## config.mk

```make
export PLATFORM = ihp-sg13g2
export DESIGN_NAME = apb_gpio_slave_flat
export DESIGN_NICKNAME = d
export VERILOG_FILES = /design/src/rtl/apb_pkg.sv /design/src/rtl/apb_gpio_slave_if.sv /design/src/rtl/apb_gpio_slave_gpio_in_sync.sv /design/src/rtl/apb_gpio_slave.sv /design/src/flat_wrapper.sv
export SDC_FILE = /design/constraint.sdc
export NUM_CORES = 1
export LEC_CHECK = 0
export BUFFER_PORTS_ARGS = -buffer_cell sg13g2_buf_4
export CORE_MARGIN = 30
export CORE_UTILIZATION = 55
export CTS_CLUSTER_DIAMETER = 80
export DETAILED_ROUTE_END_ITERATION = 8
export PLACE_DENSITY = 0.79
export SYNTH_ARGS = -nofsm -noshare
export SYNTH_HDL_FRONTEND = slang
export SYNTH_SLANG_ARGS = --single-unit
export TNS_END_PERCENT = 20
```

## constraint.sdc

```tcl
create_clock -name PCLK -period 1.65 [get_ports PCLK]
set_clock_uncertainty 0.15 [all_clocks]
set_input_delay 0.0825 -clock PCLK [delete_from_list [all_inputs] [get_ports PCLK]]
set_output_delay 0.0825 -clock PCLK [all_outputs]
set_load 0.01 [all_outputs]
```

## src/rtl/apb_pkg.sv

```systemverilog
// Shared APB definitions: GPIO register offsets, completer FSM encoding and
// error-cause codes also used by the APB master verification environment.
package apb_pkg;

  // Word offsets, decoded from PADDR[4:2]
  localparam logic [2:0] OFF_DOUT  = 3'd0;
  localparam logic [2:0] OFF_DIR   = 3'd1;
  localparam logic [2:0] OFF_DIN   = 3'd2;
  localparam logic [2:0] OFF_IEN   = 3'd3;
  localparam logic [2:0] OFF_ISTAT = 3'd4;

  localparam logic [1:0] ST_IDLE   = 2'b00;
  localparam logic [1:0] ST_ACCESS = 2'b01;

  localparam logic [2:0] ERR_NONE       = 3'd0;
  localparam logic [2:0] ERR_UNMAPPED   = 3'd1;
  localparam logic [2:0] ERR_MISALIGNED = 3'd2;
  localparam logic [2:0] ERR_READ_ONLY  = 3'd3;
  localparam logic [2:0] ERR_PROT       = 3'd4;

  typedef struct packed {
    logic [1:0] state;
    logic [3:0] wait_cnt;
  } fsm_dbg_t;

  // Misalignment takes priority over the other causes
  function automatic logic [2:0] err_cause(input logic [4:0] addr,
                                           input logic       write,
                                           input logic       prot0);
    logic [2:0] cause;
    cause = ERR_NONE;
    if (addr[1:0] != 2'b00)                       cause = ERR_MISALIGNED;
    else if (addr[4:2] > OFF_ISTAT)               cause = ERR_UNMAPPED;
    else if (write && addr[4:2] == OFF_DIN)       cause = ERR_READ_ONLY;
    else if (write && addr[4:2] == OFF_DIR && !prot0) cause = ERR_PROT;
    return cause;
  endfunction

endpackage

```

## src/rtl/apb_gpio_slave_if.sv

```systemverilog
// APB completer-side bus bundle for the GPIO bank.
// Handshake: a transfer starts with PSEL=1/PENABLE=0 (setup), holds all request
// fields through the access phase with PENABLE=1, and completes in the single
// cycle where PREADY=1; PRDATA/PSLVERR are meaningful only in that cycle.
interface apb_gpio_slave_if #(
  parameter int ADDRESS_WIDTH = 32,
  parameter int DATA_WIDTH    = 32,
  parameter int STRB_WIDTH    = DATA_WIDTH / 8
);
  logic                     PSEL;
  logic                     PENABLE;
  logic                     PWRITE;
  logic [ADDRESS_WIDTH-1:0] PADDR;
  logic [DATA_WIDTH-1:0]    PWDATA;
  logic [STRB_WIDTH-1:0]    PSTRB;
  logic [2:0]               PPROT;
  logic [DATA_WIDTH-1:0]    PRDATA;
  logic                     PREADY;
  logic                     PSLVERR;

  modport master (
    output PSEL, PENABLE, PWRITE, PADDR, PWDATA, PSTRB, PPROT,
    input  PRDATA, PREADY, PSLVERR
  );

  modport slave (
    input  PSEL, PENABLE, PWRITE, PADDR, PWDATA, PSTRB, PPROT,
    output PRDATA, PREADY, PSLVERR
  );
endinterface

```

## src/rtl/apb_gpio_slave_gpio_in_sync.sv

```systemverilog
// Two-flop synchronizer for the asynchronous GPIO pins, plus a previous-value
// register that yields a one-cycle rising-edge pulse per pin.
module gpio_in_sync #(
  parameter int GPIO_WIDTH = 32
) (
  input  logic                  PCLK,
  input  logic                  PRESETn,
  input  logic [GPIO_WIDTH-1:0] gpio_in,
  output logic [GPIO_WIDTH-1:0] din,
  output logic [GPIO_WIDTH-1:0] rise
);
  logic [GPIO_WIDTH-1:0] meta;
  logic [GPIO_WIDTH-1:0] prev;

  always_ff @(posedge PCLK or negedge PRESETn) begin
    if (!PRESETn) begin
      meta <= '0;
      din  <= '0;
      prev <= '0;
    end else begin
      meta <= gpio_in;
      din  <= meta;
      prev <= din;
    end
  end

  assign rise = din & ~prev;
endmodule

```

## src/rtl/apb_gpio_slave.sv

```systemverilog
// APB completer for one GPIO bank: register file, wait-state FSM, error decode
// and level interrupt. PREADY depends only on registered FSM state.
module apb_gpio_slave
  import apb_pkg::*;
#(
  parameter int DATA_WIDTH    = 32,
  parameter int ADDRESS_WIDTH = 32,
  parameter int STRB_WIDTH    = DATA_WIDTH / 8,
  parameter int GPIO_WIDTH    = 32,
  parameter int WAIT_STATES   = 1
) (
  input  logic                  PCLK,
  input  logic                  PRESETn,
  apb_gpio_slave_if.slave       apb,
  input  logic [GPIO_WIDTH-1:0] GPIO_IN,
  output logic [GPIO_WIDTH-1:0] GPIO_OUT,
  output logic [GPIO_WIDTH-1:0] GPIO_OE,
  output logic                  IRQ,
  output fsm_dbg_t              dbg
);
  logic [1:0]            state;
  logic [3:0]            wait_cnt;
  logic [GPIO_WIDTH-1:0] dout, dir, ien, istat, din, rise;
  logic [DATA_WIDTH-1:0] bmask, rd_data;
  logic [GPIO_WIDTH-1:0] wmask, wdata, clr;
  logic [2:0]            cause, off;
  logic                  access_done, complete, err, wr_en;

  gpio_in_sync #(.GPIO_WIDTH(GPIO_WIDTH)) u_sync (
    .PCLK   (PCLK),
    .PRESETn(PRESETn),
    .gpio_in(GPIO_IN),
    .din    (din),
    .rise   (rise)
  );

  assign access_done = (state == ST_ACCESS) && (wait_cnt == 4'd0);
  // A completion cycle with PSEL already dropped is an abort: no side effects
  assign complete    = access_done && apb.PSEL;
  assign off         = apb.PADDR[4:2];
  assign cause       = err_cause(apb.PADDR[4:0], apb.PWRITE, apb.PPROT[0]);
  assign err         = (cause != ERR_NONE);
  assign wr_en       = complete && apb.PWRITE && !err;

  always_ff @(posedge PCLK or negedge PRESETn) begin
    if (!PRESETn) begin
      state    <= ST_IDLE;
      wait_cnt <= 4'd0;
    end else begin
      case (state)
        ST_IDLE: begin
          if (apb.PSEL && !apb.PENABLE) begin
            state    <= ST_ACCESS;
            wait_cnt <= 4'(WAIT_STATES);
          end
        end
        ST_ACCESS: begin
          if (!apb.PSEL || wait_cnt == 4'd0) state <= ST_IDLE;
          else                               wait_cnt <= wait_cnt - 4'd1;
        end
        default: state <= ST_IDLE;
      endcase
    end
  end

  always_comb begin
    bmask = '0;
    for (int i = 0; i < DATA_WIDTH; i++) bmask[i] = apb.PSTRB[i/8];
  end

  assign wmask = bmask[GPIO_WIDTH-1:0];
  assign wdata = apb.PWDATA[GPIO_WIDTH-1:0] & wmask;
  assign clr   = (wr_en && off == OFF_ISTAT) ? wdata : '0;

  // New rising edges are OR-ed in after the W1C clear, so a same-cycle set wins
  always_ff @(posedge PCLK or negedge PRESETn) begin
    if (!PRESETn) begin
      dout  <= '0;
      dir   <= '0;
      ien   <= '0;
      istat <= '0;
      IRQ   <= 1'b0;
    end else begin
      if (wr_en && off == OFF_DOUT) dout <= (dout & ~wmask) | wdata;
      if (wr_en && off == OFF_DIR)  dir  <= (dir  & ~wmask) | wdata;
      if (wr_en && off == OFF_IEN)  ien  <= (ien  & ~wmask) | wdata;
      istat <= (istat & ~clr) | rise;
      IRQ   <= |(istat & ien);
    end
  end

  always_comb begin
    rd_data = '0;
    case (off)
      OFF_DOUT:  rd_data[GPIO_WIDTH-1:0] = dout;
      OFF_DIR:   rd_data[GPIO_WIDTH-1:0] = dir;
      OFF_DIN:   rd_data[GPIO_WIDTH-1:0] = din;
      OFF_IEN:   rd_data[GPIO_WIDTH-1:0] = ien;
      OFF_ISTAT: rd_data[GPIO_WIDTH-1:0] = istat;
      default:   rd_data = '0;
    endcase
  end

  assign apb.PREADY  = access_done;
  assign apb.PSLVERR = complete && err;
  assign apb.PRDATA  = (complete && !apb.PWRITE && !err) ? rd_data : '0;

  assign GPIO_OUT     = dout;
  assign GPIO_OE      = dir;
  assign dbg.state    = state;
  assign dbg.wait_cnt = wait_cnt;

  logic unused_ok;
  assign unused_ok = ^{apb.PADDR, apb.PPROT, apb.PWDATA, bmask};
endmodule

```

## src/flat_wrapper.sv

```systemverilog
// flat-port wrapper written by rule: the top's interface ports become plain ports
module apb_gpio_slave_flat import apb_pkg::*;
#(
  parameter int DATA_WIDTH    = 32,
  parameter int ADDRESS_WIDTH = 32,
  parameter int STRB_WIDTH    = DATA_WIDTH / 8,
  parameter int GPIO_WIDTH    = 32,
  parameter int WAIT_STATES   = 1
)
  (PCLK, PRESETn, GPIO_IN, GPIO_OUT, GPIO_OE, IRQ, dbg, apb_PSEL, apb_PENABLE, apb_PWRITE, apb_PADDR, apb_PWDATA, apb_PSTRB, apb_PPROT, apb_PRDATA, apb_PREADY, apb_PSLVERR);
  apb_gpio_slave_if #(.ADDRESS_WIDTH(ADDRESS_WIDTH), .DATA_WIDTH(DATA_WIDTH), .STRB_WIDTH(STRB_WIDTH)) apb_i ();
  input  logic PCLK;
  input  logic PRESETn;
  input  logic [GPIO_WIDTH-1:0] GPIO_IN;
  output logic [GPIO_WIDTH-1:0] GPIO_OUT;
  output logic [GPIO_WIDTH-1:0] GPIO_OE;
  output logic IRQ;
  output fsm_dbg_t dbg;
  input wire logic [$bits(apb_i.PSEL)-1:0] apb_PSEL;
  input wire logic [$bits(apb_i.PENABLE)-1:0] apb_PENABLE;
  input wire logic [$bits(apb_i.PWRITE)-1:0] apb_PWRITE;
  input wire logic [$bits(apb_i.PADDR)-1:0] apb_PADDR;
  input wire logic [$bits(apb_i.PWDATA)-1:0] apb_PWDATA;
  input wire logic [$bits(apb_i.PSTRB)-1:0] apb_PSTRB;
  input wire logic [$bits(apb_i.PPROT)-1:0] apb_PPROT;
  output wire logic [$bits(apb_i.PRDATA)-1:0] apb_PRDATA;
  output wire logic [$bits(apb_i.PREADY)-1:0] apb_PREADY;
  output wire logic [$bits(apb_i.PSLVERR)-1:0] apb_PSLVERR;
  assign apb_i.PSEL = apb_PSEL;
  assign apb_i.PENABLE = apb_PENABLE;
  assign apb_i.PWRITE = apb_PWRITE;
  assign apb_i.PADDR = apb_PADDR;
  assign apb_i.PWDATA = apb_PWDATA;
  assign apb_i.PSTRB = apb_PSTRB;
  assign apb_i.PPROT = apb_PPROT;
  assign apb_PRDATA = apb_i.PRDATA;
  assign apb_PREADY = apb_i.PREADY;
  assign apb_PSLVERR = apb_i.PSLVERR;
  apb_gpio_slave #(.DATA_WIDTH(DATA_WIDTH), .ADDRESS_WIDTH(ADDRESS_WIDTH), .STRB_WIDTH(STRB_WIDTH), .GPIO_WIDTH(GPIO_WIDTH), .WAIT_STATES(WAIT_STATES)) u_core (.PCLK(PCLK), .PRESETn(PRESETn), .apb(apb_i), .GPIO_IN(GPIO_IN), .GPIO_OUT(GPIO_OUT), .GPIO_OE(GPIO_OE), .IRQ(IRQ), .dbg(dbg));
endmodule
```

==> impl_metrics.yaml, run 1 <==
run_status:
  status: "complete, no violations"
setup_path:
  path_max_fanout: 8
  cp_cell_sequence: "nor2b_2, nand4_1, or3_2, buf_8, a21oi_1, buf_4"
  cp_slowest_cell: "or3_2"
  path_class: "reg -> out"
  worstPathRequired_ns: 1.42
  crit_arrival_ns: 1.40
  cp_slowest_stage_delay_ns: 0.31
  cp-end-kind: "primary output"
  start_kind: "flip-flop"
cts:
  htreeDepth: 3
  numClockSinks: 230
  cts-root-buf: "buf_8"
  cts_buffers: 38
  clock_latency_ns: 0.29
  clkTransAtPathRegs_ns: 0.02
  cts_tree: "built"
  cts_buffer_depth: 3
sta:
  layout_min_cycle_time_ns: 1.63
  relSlewSlack: 0.881
  setup_violations: 0
  drv_slew: 0
  whs_ns: 0.0347
  drv_fanout: 0
  min_period_over_period: 0.989
  final-hold-violation-count: 0
  setup_tns_ns: 0
  rsz0062_at_grt: "yes"
  fmax_mhz: 613
  tightest_slew_ns: 0.299
synthesis:
  syn_avg_cell_area_um2: 20.1
  ys_warn_count: 1
  synth-main-ff-cell: "dfrbpq_1"
  ys_seq_area_frac: 0.612
  synthCells: 915
  yosys.area_share.simple: 0.129
  syn_nets: 1023
  yosysTopAreaCell: "dfrbpq_1"
  ys_seq_elements: 230
  synth_top_area_frac: 0.612
  syn_area_um2: 18400
  synth_xor_xnor_area_share: 0
  ys_types: 27
  synth_comb_area_leader: "simple AND/OR/NAND/NOR gates"
  synthMuxAreaShare: 0.104
  synth_compound_area_frac: 0.0876
  synth.area.top_cells: "dfrbpq_1 61%, mux2_1 10%, nand2b_1 3.8%"
route:
  drc: 0
  via_per_inst: 6.36
  firstDrtPassIters: 5
  vias: 8142
  routedWlPerCell_um: 34.0
  ant_nets: 0
  finalWirelength_um: 43600
  drt_iter0_drc: 438
global_route:
  grt_max_degree: 9
  antenna_found_initial: 0
  grt_util_metal3: 0.140
  grt_pass1_wl_um: 64000
  grtUsagemetal4: 0.00341
  grt_usage: 0.0955
  overflow: 0
  grtUsagemetal2: 0.251
  gr-max-usage-layer: "Metal2"
  grt_pass1_vias: 8234
finish:
  final_common_cell: "dfrbpq_1"
  layout.nets: 1386
  area_delta_synth_final_pct: 33.8
  drive_gt1_frac: 0.229
  fin_util: 0.744
  final_cell_mix: "229 x dfrbpq_1, 179 x buf_4, 106 x mux2_1, 105 x buf_1, 91 x inv_1"
  diodes: 0
place:
  hpwl_um: 32800
  port_buffers: 182
  globalplace.congestion: 0.539
power_and_ir_drop:
  power_density_nw_per_um2: 544
  ir_worst_vdd_uv: 6320
  p_leak_nw: 769
  p_total_mw: 13.4
floorplanning:
  die_x_um: 243
  ios: 213
  initial_core_util: 0.556
  fp.dieH_um: 243
  dieArea_um2: 59000
  nWellTaps: 0
  fp.coreArea_um2: 33100
  rows: 48
job:
  maxCapViolations: 0
worst_hold_path:
  hold_path.class: "in -> reg"
## cell families (layout without fill, tap and decap cells)
group | count (synthesis) | in the layout
mux | 106 | 106
other cells | 1 | 1
simple gates | 252 | 252
flops | 230 | 230
buf+inv | 159 | 524
compound gates | 167 | 167
## per-stage QoR
step / cell area, µm² / worst slack, ns / cells
2_1_floorplan: 18400 / 0.245 / 915
3_3_place_gp: 21400 / 0.107 / 1165
3_5_place_dp: 21400 / 0.0652 / 1165
4_1_cts: 24300 / 0.00236 / 1279
5_1_grt: 24600 / -0.0726 / 1280
6_report: 24600 / 0.0188 / 1280
## synth_stat cells, types with 3 or more instances
master,n
dfrbpq_1,230
mux2_1,106
inv_1,91
nand2b_1,77
o21ai_1,69
a22oi_1,49
a21oi_1,46
nand2_1,41
buf_1,38
nor4_1,34
nor2_1,26
nand3_1,25
nand3b_1,22
buf_2,15
buf_4,9
nor3_1,8
nand4_1,6
buf_8,4
a21o_1,3
and2_1,3
nor2b_1,3
nor4_2,3
## metal layers
metal / up-vias / wire length [µm] / part of all wire
Metal5: - / 0 / 0
Metal4: 0 / 2310 / 0.053
Metal3: 360 / 17800 / 0.41
Metal2: 3726 / 23500 / 0.54
Metal1: 4056 / - / -
## worst paths after layout
| kind | endpoint | slack (ns) | depth (start not counted) | from |
|---|---|---|---|---|
| min in group asynchronous | u_core.u_sync.prev[13]$_DFF_PN0_ | 0.35 | 3 | PRESETn |
| max reg2reg | u_core.ien[20]$_DFFE_PN0P_ | 0.05 | 6 | u_core.wait_cnt[2]$_DFFE_PN0P_ |
| min reg2reg | u_core.u_sync.din[13]$_DFF_PN0_ | 0.04 | 0 | u_core.u_sync.meta[13]$_DFF_PN0_ |
| max in group asynchronous | u_core.ien[6]$_DFFE_PN0P_ | 0.53 | 4 | PRESETn |
| max | apb_PRDATA[18] | 0.02 | 6 | u_core.state[0]$_DFFE_PN0P_ |
| min | u_core.istat[29]$_DFF_PN0_ | 0.03 | 4 | apb_PSTRB[3] |
## repair_timing
action / CTS / global route
resized for setup: 14 / 57
setup buffers: 1 / 1
setup endpoints to repair: 31 / 118
hold buffers: 71 / 0
endpoints found under the hold margin: 169 / 0
gates cloned: 0 / 0
pin swaps: 3 / 16
## area by class of cell
cell class	count	area, µm²
clock buffer	41	1660
clock inverter	1	7.26
fill	1298	8460
inverter	91	495
multi-input combinational	525	6040
sequential	230	11300
tie	1	7.26
timing repair buffer	391	5150
## report_power, final
part	total, mW	internal (mW)	switching (mW)
sequential	7.66	7.59	0.0688
clock	4.82	3.21	1.61
combinational	0.920	0.458	0.462
## registers in the layout, indices dropped and copies added, names as in the netlist
register / flops
u_core.GPIO_OE: 32
u_core.GPIO_OUT: 32
u_core.IRQ: 1
u_core.ien: 32
u_core.istat: 32
u_core.state: 1
u_core.u_sync.din: 32
u_core.u_sync.meta: 32
u_core.u_sync.prev: 32
u_core.wait_cnt: 4
## critical path: cells and delay by family (launching register included)
| family | cells | cell delay [ns] |
|---|---|---|
| simple gates | 3 | 0.59 |
| compound gates | 1 | 0.09 |
| flops | 1 | 0.18 |
| buf+inv | 2 | 0.25 |
Note: power is estimated with default switching activity, not from simulation.
==> run 2, diff against run 1 <==
Settings changed: ABC_CLOCK_PERIOD_IN_PS from default to 1650, SYNTH_HIERARCHICAL from default to 1.
==> run 2 against run 1 <==
The run now ends with setup timing unresolved. Final area shrank 3.0%. Critical path depth up 2. Largest power group unchanged. Combinational power decreased by 18%. Critical endpoint is now u_core/GPIO_OE[16]$_DFFE_PN0P_. Maximum frequency down 2.2%. Utilization up 0.29 points. Cell count shrank 12%.
==> impl_metrics.yaml, run 2 <==
power_and_ir_drop:
  switching_share: 0.153
  clkPwrFrac: 0.365
  power_density_nw_per_um2: 552
  ir_worst_vdd_uv: 4870
  power.internal_mw: 11.2
  power.switching_mw: 2.02
  seqPwrFrac: 0.577
  comb_power_share: 0.058
  p_leak_nw: 751
setup_path:
  worstPathRequired_ns: 1.67
  worstReg2RegStart: "u_core/wait_cnt[0]$_DFFE_PN0P_"
  crit_arrival_ns: 1.69
  worst-r2r-cell-count: 8
  start_kind: "flip-flop"
  reg2reg_to: "u_core/GPIO_OE[16]$_DFFE_PN0P_"
  crit_path_frequent_cell: "buf_1"
  cp_cell_sequence: "nor4_2, buf_1, buf_1, buf_1, nand2_2, nor3_1, buf_4, mux2_1"
  path_max_fanout: 8
  cp-end-kind: "flip-flop"
  path_buf_inv: 4
  path_class: "reg -> reg"
  cp_slowest_cell: "nor4_2"
  cp_slowest_stage_delay_ns: 0.23
  reg2reg_slack_ns: -0.02
  cp_top_family: "simple AND/OR/NAND/NOR gates"
cts:
  cts_tree: "built"
  cts_buffers: 38
  cts_buffer_depth: 3
  htreeDepth: 3
  clkTransAtPathRegs_ns: 0.02
  cts-root-buf: "buf_8"
  numClockSinks: 230
  clock_latency_ns: 0.29
finish:
  drive_gt1_frac: 0.327
  final_cell_mix: "227 x dfrbpq_1, 191 x buf_4, 94 x buf_1, 81 x a22oi_1, 67 x dlygate4sd3_1"
  area_delta_synth_final_pct: 33.5
  final_common_cell: "dfrbpq_1"
  diodes: 0
  stdcell_area_um2: 23900
  finalNonFillerCells: 1122
  layout.nets: 1228
synthesis:
  yosys.cell_count.top_type: "dfrbpq_1"
  syn_area_um2: 17900
  synth-main-ff-cell: "dfrbpq_1"
  yosys.area_share.simple: 0.104
  synth.area.top_cells: "dfrbpq_1 63%, mux2_2 7.1%, mux2_1 6.7%"
  yosysTopAreaCell: "dfrbpq_1"
  synthMuxAreaShare: 0.138
  ys_seq_elements: 230
  ys_types: 28
  synthCells: 764
  syn_nets: 872
  synth_xor_xnor_area_share: 0
  synthTopCellsByCount: "230 x dfrbpq_1, 81 x a22oi_1, 66 x mux2_1"
  ys_warn_count: 5
  ys_seq_area_frac: 0.630
  synth_compound_area_frac: 0.0926
  synth_comb_area_leader: "multiplexers"
  synth_top_area_frac: 0.630
  syn_avg_cell_area_um2: 23.4
sta:
  drv_fanout: 0
  final-hold-violation-count: 0
  tightest_slew_ns: 0.274
  drv_slew: 0
  setup_slack_ns: -0.0178
  setup_violations: 29
  rsz0062_at_grt: "yes"
  min_period_over_period: 1.01
  layout_min_cycle_time_ns: 1.67
  fmax_mhz: 600
  relSlewSlack: 0.891
route:
  firstDrtPassIters: 5
  ant_nets: 0
  finalWirelength_um: 43400
  drt_iter0_drc: 464
  via_per_inst: 6.75
  drc: 0
  vias: 7574
  routedWlPerCell_um: 38.7
floorplanning:
  nWellTaps: 0
  rows: 47
  fp.dieH_um: 240
  dieArea_um2: 57800
  ios: 213
  initial_core_util: 0.560
  fp.coreArea_um2: 32000
  die_x_um: 240
global_route:
  overflow: 0
  grt_usage: 0.0975
  grt_pass1_wl_um: 63600
  antenna_found_initial: 0
  grt_max_degree: 9
  grt_pass1_vias: 7921
run_status:
  violations: "setup timing"
  status: "finished, violations left"
job:
  maxCapViolations: 0
place:
  hpwl_um: 33100
  port_buffers: 182
  globalplace.congestion: 0.564
  dp_cells: 1005
  place_area_um2: 20900
  dp_slack_ns: -0.0562
worst_hold_path:
  hold_path.class: "in -> async"
## run 2: cell type report
class,instances,area (µm²)
Fill cell,1200,8080
Multi-Input combinational cell,469,6030
Inverter,5,27.2
Timing Repair Buffer,375,4890
Clock buffer,41,1660
Sequential cell,230,11300
Tie cell,1,7.26
Clock inverter,1,7.26
## run 2: power by group through the flow
| stage | registers [mW] | logic (mW) | clock network [mW] |
|---|---|---|---|
| floorplan | 7.65 | 0.272 | 0 |
| detailed placement | 7.66 | 0.626 | 0 |
| global placement | 7.66 | 0.613 | 0 |
| CTS | 7.61 | 0.738 | 4.84 |
| global route | 7.62 | 0.807 | 5.03 |
| finish | 7.61 | 0.758 | 4.82 |
## run 2: per-layer routing
metal   vias up  track usage  wire length, µm
Metal4        7      0.00503             1920
Metal1     3673            -                -
Metal5        -            0               61
Metal2     3619        0.242            22400
Metal3      275        0.153            19000
## run 2: cells by family (layout without fill, tap and decap cells)
group	count (synthesis)	after routing
buffers and inverters	64	422
flip-flops	230	230
AO/OA/AOI/OAI	154	154
AND/OR/NAND/NOR	185	185
other	1	1
multiplexers	130	130
## run 2: worst max-delay path by stage
stage                                              start                               to  cells after the start
after floorplan           u_core/wait_cnt[0]$_DFFE_PN0P_  u_core/GPIO_OUT[10]$_DFFE_PN0P_                      6
after global placement    u_core/wait_cnt[3]$_DFFE_PN0P_  u_core/GPIO_OUT[17]$_DFFE_PN0P_                      5
after detailed placement  u_core/wait_cnt[3]$_DFFE_PN0P_  u_core/GPIO_OUT[18]$_DFFE_PN0P_                      5
after CTS                 u_core/wait_cnt[1]$_DFFE_PN0P_                   apb_PRDATA[21]                      6
after global routing      u_core/wait_cnt[0]$_DFFE_PN0P_                   apb_PRDATA[17]                      7
final                     u_core/wait_cnt[0]$_DFFE_PN0P_   u_core/GPIO_OE[16]$_DFFE_PN0P_                      8
## run 2: repair_timing
action / in CTS / in global routing
hold buffers: 67 / 0
setup buffers: 4 / 5
gates resized for setup: 5 / 34
hold endpoints to repair: 165 / 0
endpoints found under the setup margin: 52 / 80
pin swaps: 2 / 4
## run 2: per-stage QoR
step,utilization,TNS [ns],power [mW],hold WS (ns)
after floorplan,-,0,7.92,-0.0353
after global placement,0.653,-0.304,8.27,0.0244
after detailed placement,0.653,-0.690,8.29,0.0247
after CTS,0.741,0,13.2,0.00650
after global routing,0.747,-3.86,13.5,0.0118
final,0.747,-0.245,13.2,0.0152
==> run 3, diff against run 2 <==
Settings changed: ABC_CLOCK_PERIOD_IN_PS 1650 to 1400, CORE_UTILIZATION 55 to 50, PLACE_DENSITY 0.79 to 0.76.
Clock period 1.65 ns to 1.4 ns, I/O delays scaled along.
==> run 3 against run 2 <==
The run still ends with setup timing unresolved. Wire length is 1.5% higher. Sequential power grew 18%. Clock-buffer cell count stayed put. Cell count increased by 1.9%. Combinational power grew 29%. Sequential cell count unchanged. Worst hold slack improved by 0.024 ns. Clock power grew 18%. Final area rose by 4.0%.
==> impl_metrics.yaml, run 3 (synthesis gave the netlist of run 2 again) <==
place:
  globalplace.congestion: 0.550
  hpwl_um: 33700
  port_buffers: 182
  place_area_um2: 21400
  dp_slack_ns: -0.00831
finish:
  diodes: 0
  layout.nets: 1249
  area_delta_synth_final_pct: 38.9
  final_common_cell: "dfrbpq_1"
  final_cell_mix: "226 x dfrbpq_1, 160 x buf_4, 81 x buf_1, 81 x a22oi_1, 69 x dlygate4sd3_1"
  stdcell_area_um2: 24900
  nFillCells: 1375
  drive_gt1_frac: 0.381
cts:
  numClockSinks: 230
  cts_buffer_depth: 3
  cts_tree: "built"
  cts_buffers: 38
  clkTransAtPathRegs_ns: 0.02
  cts-root-buf: "buf_8"
  clock_latency_ns: 0.29
  htreeDepth: 3
setup_path:
  cp_cell_sequence: "nor4_2, buf_8, nand4_1, buf_2, buf_8, buf_1, a21oi_2, buf_8"
  cp_slowest_stage_delay_ns: 0.19
  path_max_fanout: 8
  worstPathRequired_ns: 1.18
  path_class: "reg -> out"
  crit_path_frequent_cell: "buf_8"
  crit_arrival_ns: 1.41
  start_kind: "flip-flop"
  cp-end-kind: "primary output"
  path_buf_inv: 5
  cp_slowest_cell: "nor4_2"
  cp_top_family: "buffers and inverters"
power_and_ir_drop:
  ir_worst_vdd_uv: 13200
  power_density_nw_per_um2: 630
  p_leak_nw: 903
  p_total_mw: 15.7
sta:
  layout_min_cycle_time_ns: 1.63
  min_period_over_period: 1.17
  relSlewSlack: 0.894
  fmax_mhz: 612
  setup_tns_ns: -19.74
  setup_slack_ns: -0.234
  rsz0062_at_grt: "yes"
  whs_ns: 0.0392
  drv_fanout: 0
  final-hold-violation-count: 0
  setup_violations: 161
  tightest_slew_ns: 0.265
  drv_slew: 0
floorplanning:
  rows: 49
  dieArea_um2: 62100
  initial_core_util: 0.512
  die_x_um: 249
  fp.coreArea_um2: 34900
  nWellTaps: 0
  fp.dieH_um: 249
  ios: 213
worst_hold_path:
  hold_path.class: "reg -> reg"
run_status:
  status: "finished, violations left"
  violations: "setup timing"
route:
  wl_metal2_um: 22900
  via_per_inst: 6.69
  vias: 7645
  routedWlPerCell_um: 38.6
  route.metal4.wl_um: 2190
  finalWirelength_um: 44100
  ant_nets: 0
  firstDrtPassIters: 4
  drt_iter0_drc: 456
  route.metal3.wl_um: 19000
  drc: 0
global_route:
  grt_usage: 0.0922
  grt_pass1_wl_um: 63900
  grt_max_degree: 9
  grt_pass1_vias: 7926
  antenna_found_initial: 0
  overflow: 0
job:
  maxCapViolations: 0
## run 3: path summary, 6_finish.rpt
check | start | endpoint | slack [ns] | depth (start not counted)
max | u_core/wait_cnt[2]$_DFFE_PN0P_ | apb_PRDATA[10] | -0.23 | 8
min | u_core/u_sync/meta[24]$_DFF_PN0_ | u_core/u_sync/din[24]$_DFF_PN0_ | 0.04 | 0
max reg2reg | u_core/wait_cnt[2]$_DFFE_PN0P_ | u_core/istat[5]$_DFF_PN0_ | -0.17 | 9
min reg2reg | u_core/u_sync/meta[24]$_DFF_PN0_ | u_core/u_sync/din[24]$_DFF_PN0_ | 0.04 | 0
max in group asynchronous | PRESETn | u_core/wait_cnt[1]$_DFFE_PN0P_ | 0.35 | 5
min in group asynchronous | PRESETn | u_core/u_sync/meta[1]$_DFF_PN0_ | 0.23 | 2
## run 3: where the power goes
part	internal, mW	total (mW)	switching (mW)
Combinational	0.537	0.978	0.441
Clock	3.79	5.71	1.92
Sequential	8.89	8.97	0.0717
Total	13.2	15.7	2.43
## run 3: per-layer routing
layer | up-vias | global-route usage | part of all wire
Metal3 | 297 | 0.142 | 0.43
Metal4 | 2 | 0.00230 | 0.050
Metal5 | - | 0 | 0
Metal1 | 3710 | - | -
Metal2 | 3636 | 0.235 | 0.52
## run 3: final cells by class
type / instances / area, µm² / area share
inverter: 5 / 27.2 / 0.00109
clock buffer: 41 / 1660 / 0.0669
tie: 1 / 7.26 / 0.000292
sequential: 230 / 11300 / 0.454
multi-input combinational: 469 / 6200 / 0.250
clock inverter: 1 / 7.26 / 0.000292
timing repair buffer: 396 / 5670 / 0.228
## run 3: worst register-to-register path, stage delays in order (launching register included)
cell,delay (ns)
dfrbpq_2,0.18
nor4_2,0.19
buf_8,0.12
buf_1,0.08
buf_8,0.08
and3_2,0.17
buf_4,0.13
buf_1,0.09
nand4_1,0.11
a21o_1,0.14
## run 3: timing repair
| item | 4_1_cts | 5_1_grt |
|---|---|---|
| endpoints found under the setup margin | 60 | 163 |
| setup buffers | 2 | 9 |
| gates resized for setup | 56 | 39 |
| pin swaps | 6 | 29 |
| hold buffers | 69 | 0 |
| hold endpoints to repair | 174 | 0 |
## run 3: through the flow
stage	std cells	util
3_5_place_dp	1021	0.612
5_1_grt	1143	0.711
3_3_place_gp	1021	0.612
2_1_floorplan	764	-
6_report	1143	0.711
4_1_cts	1134	0.702
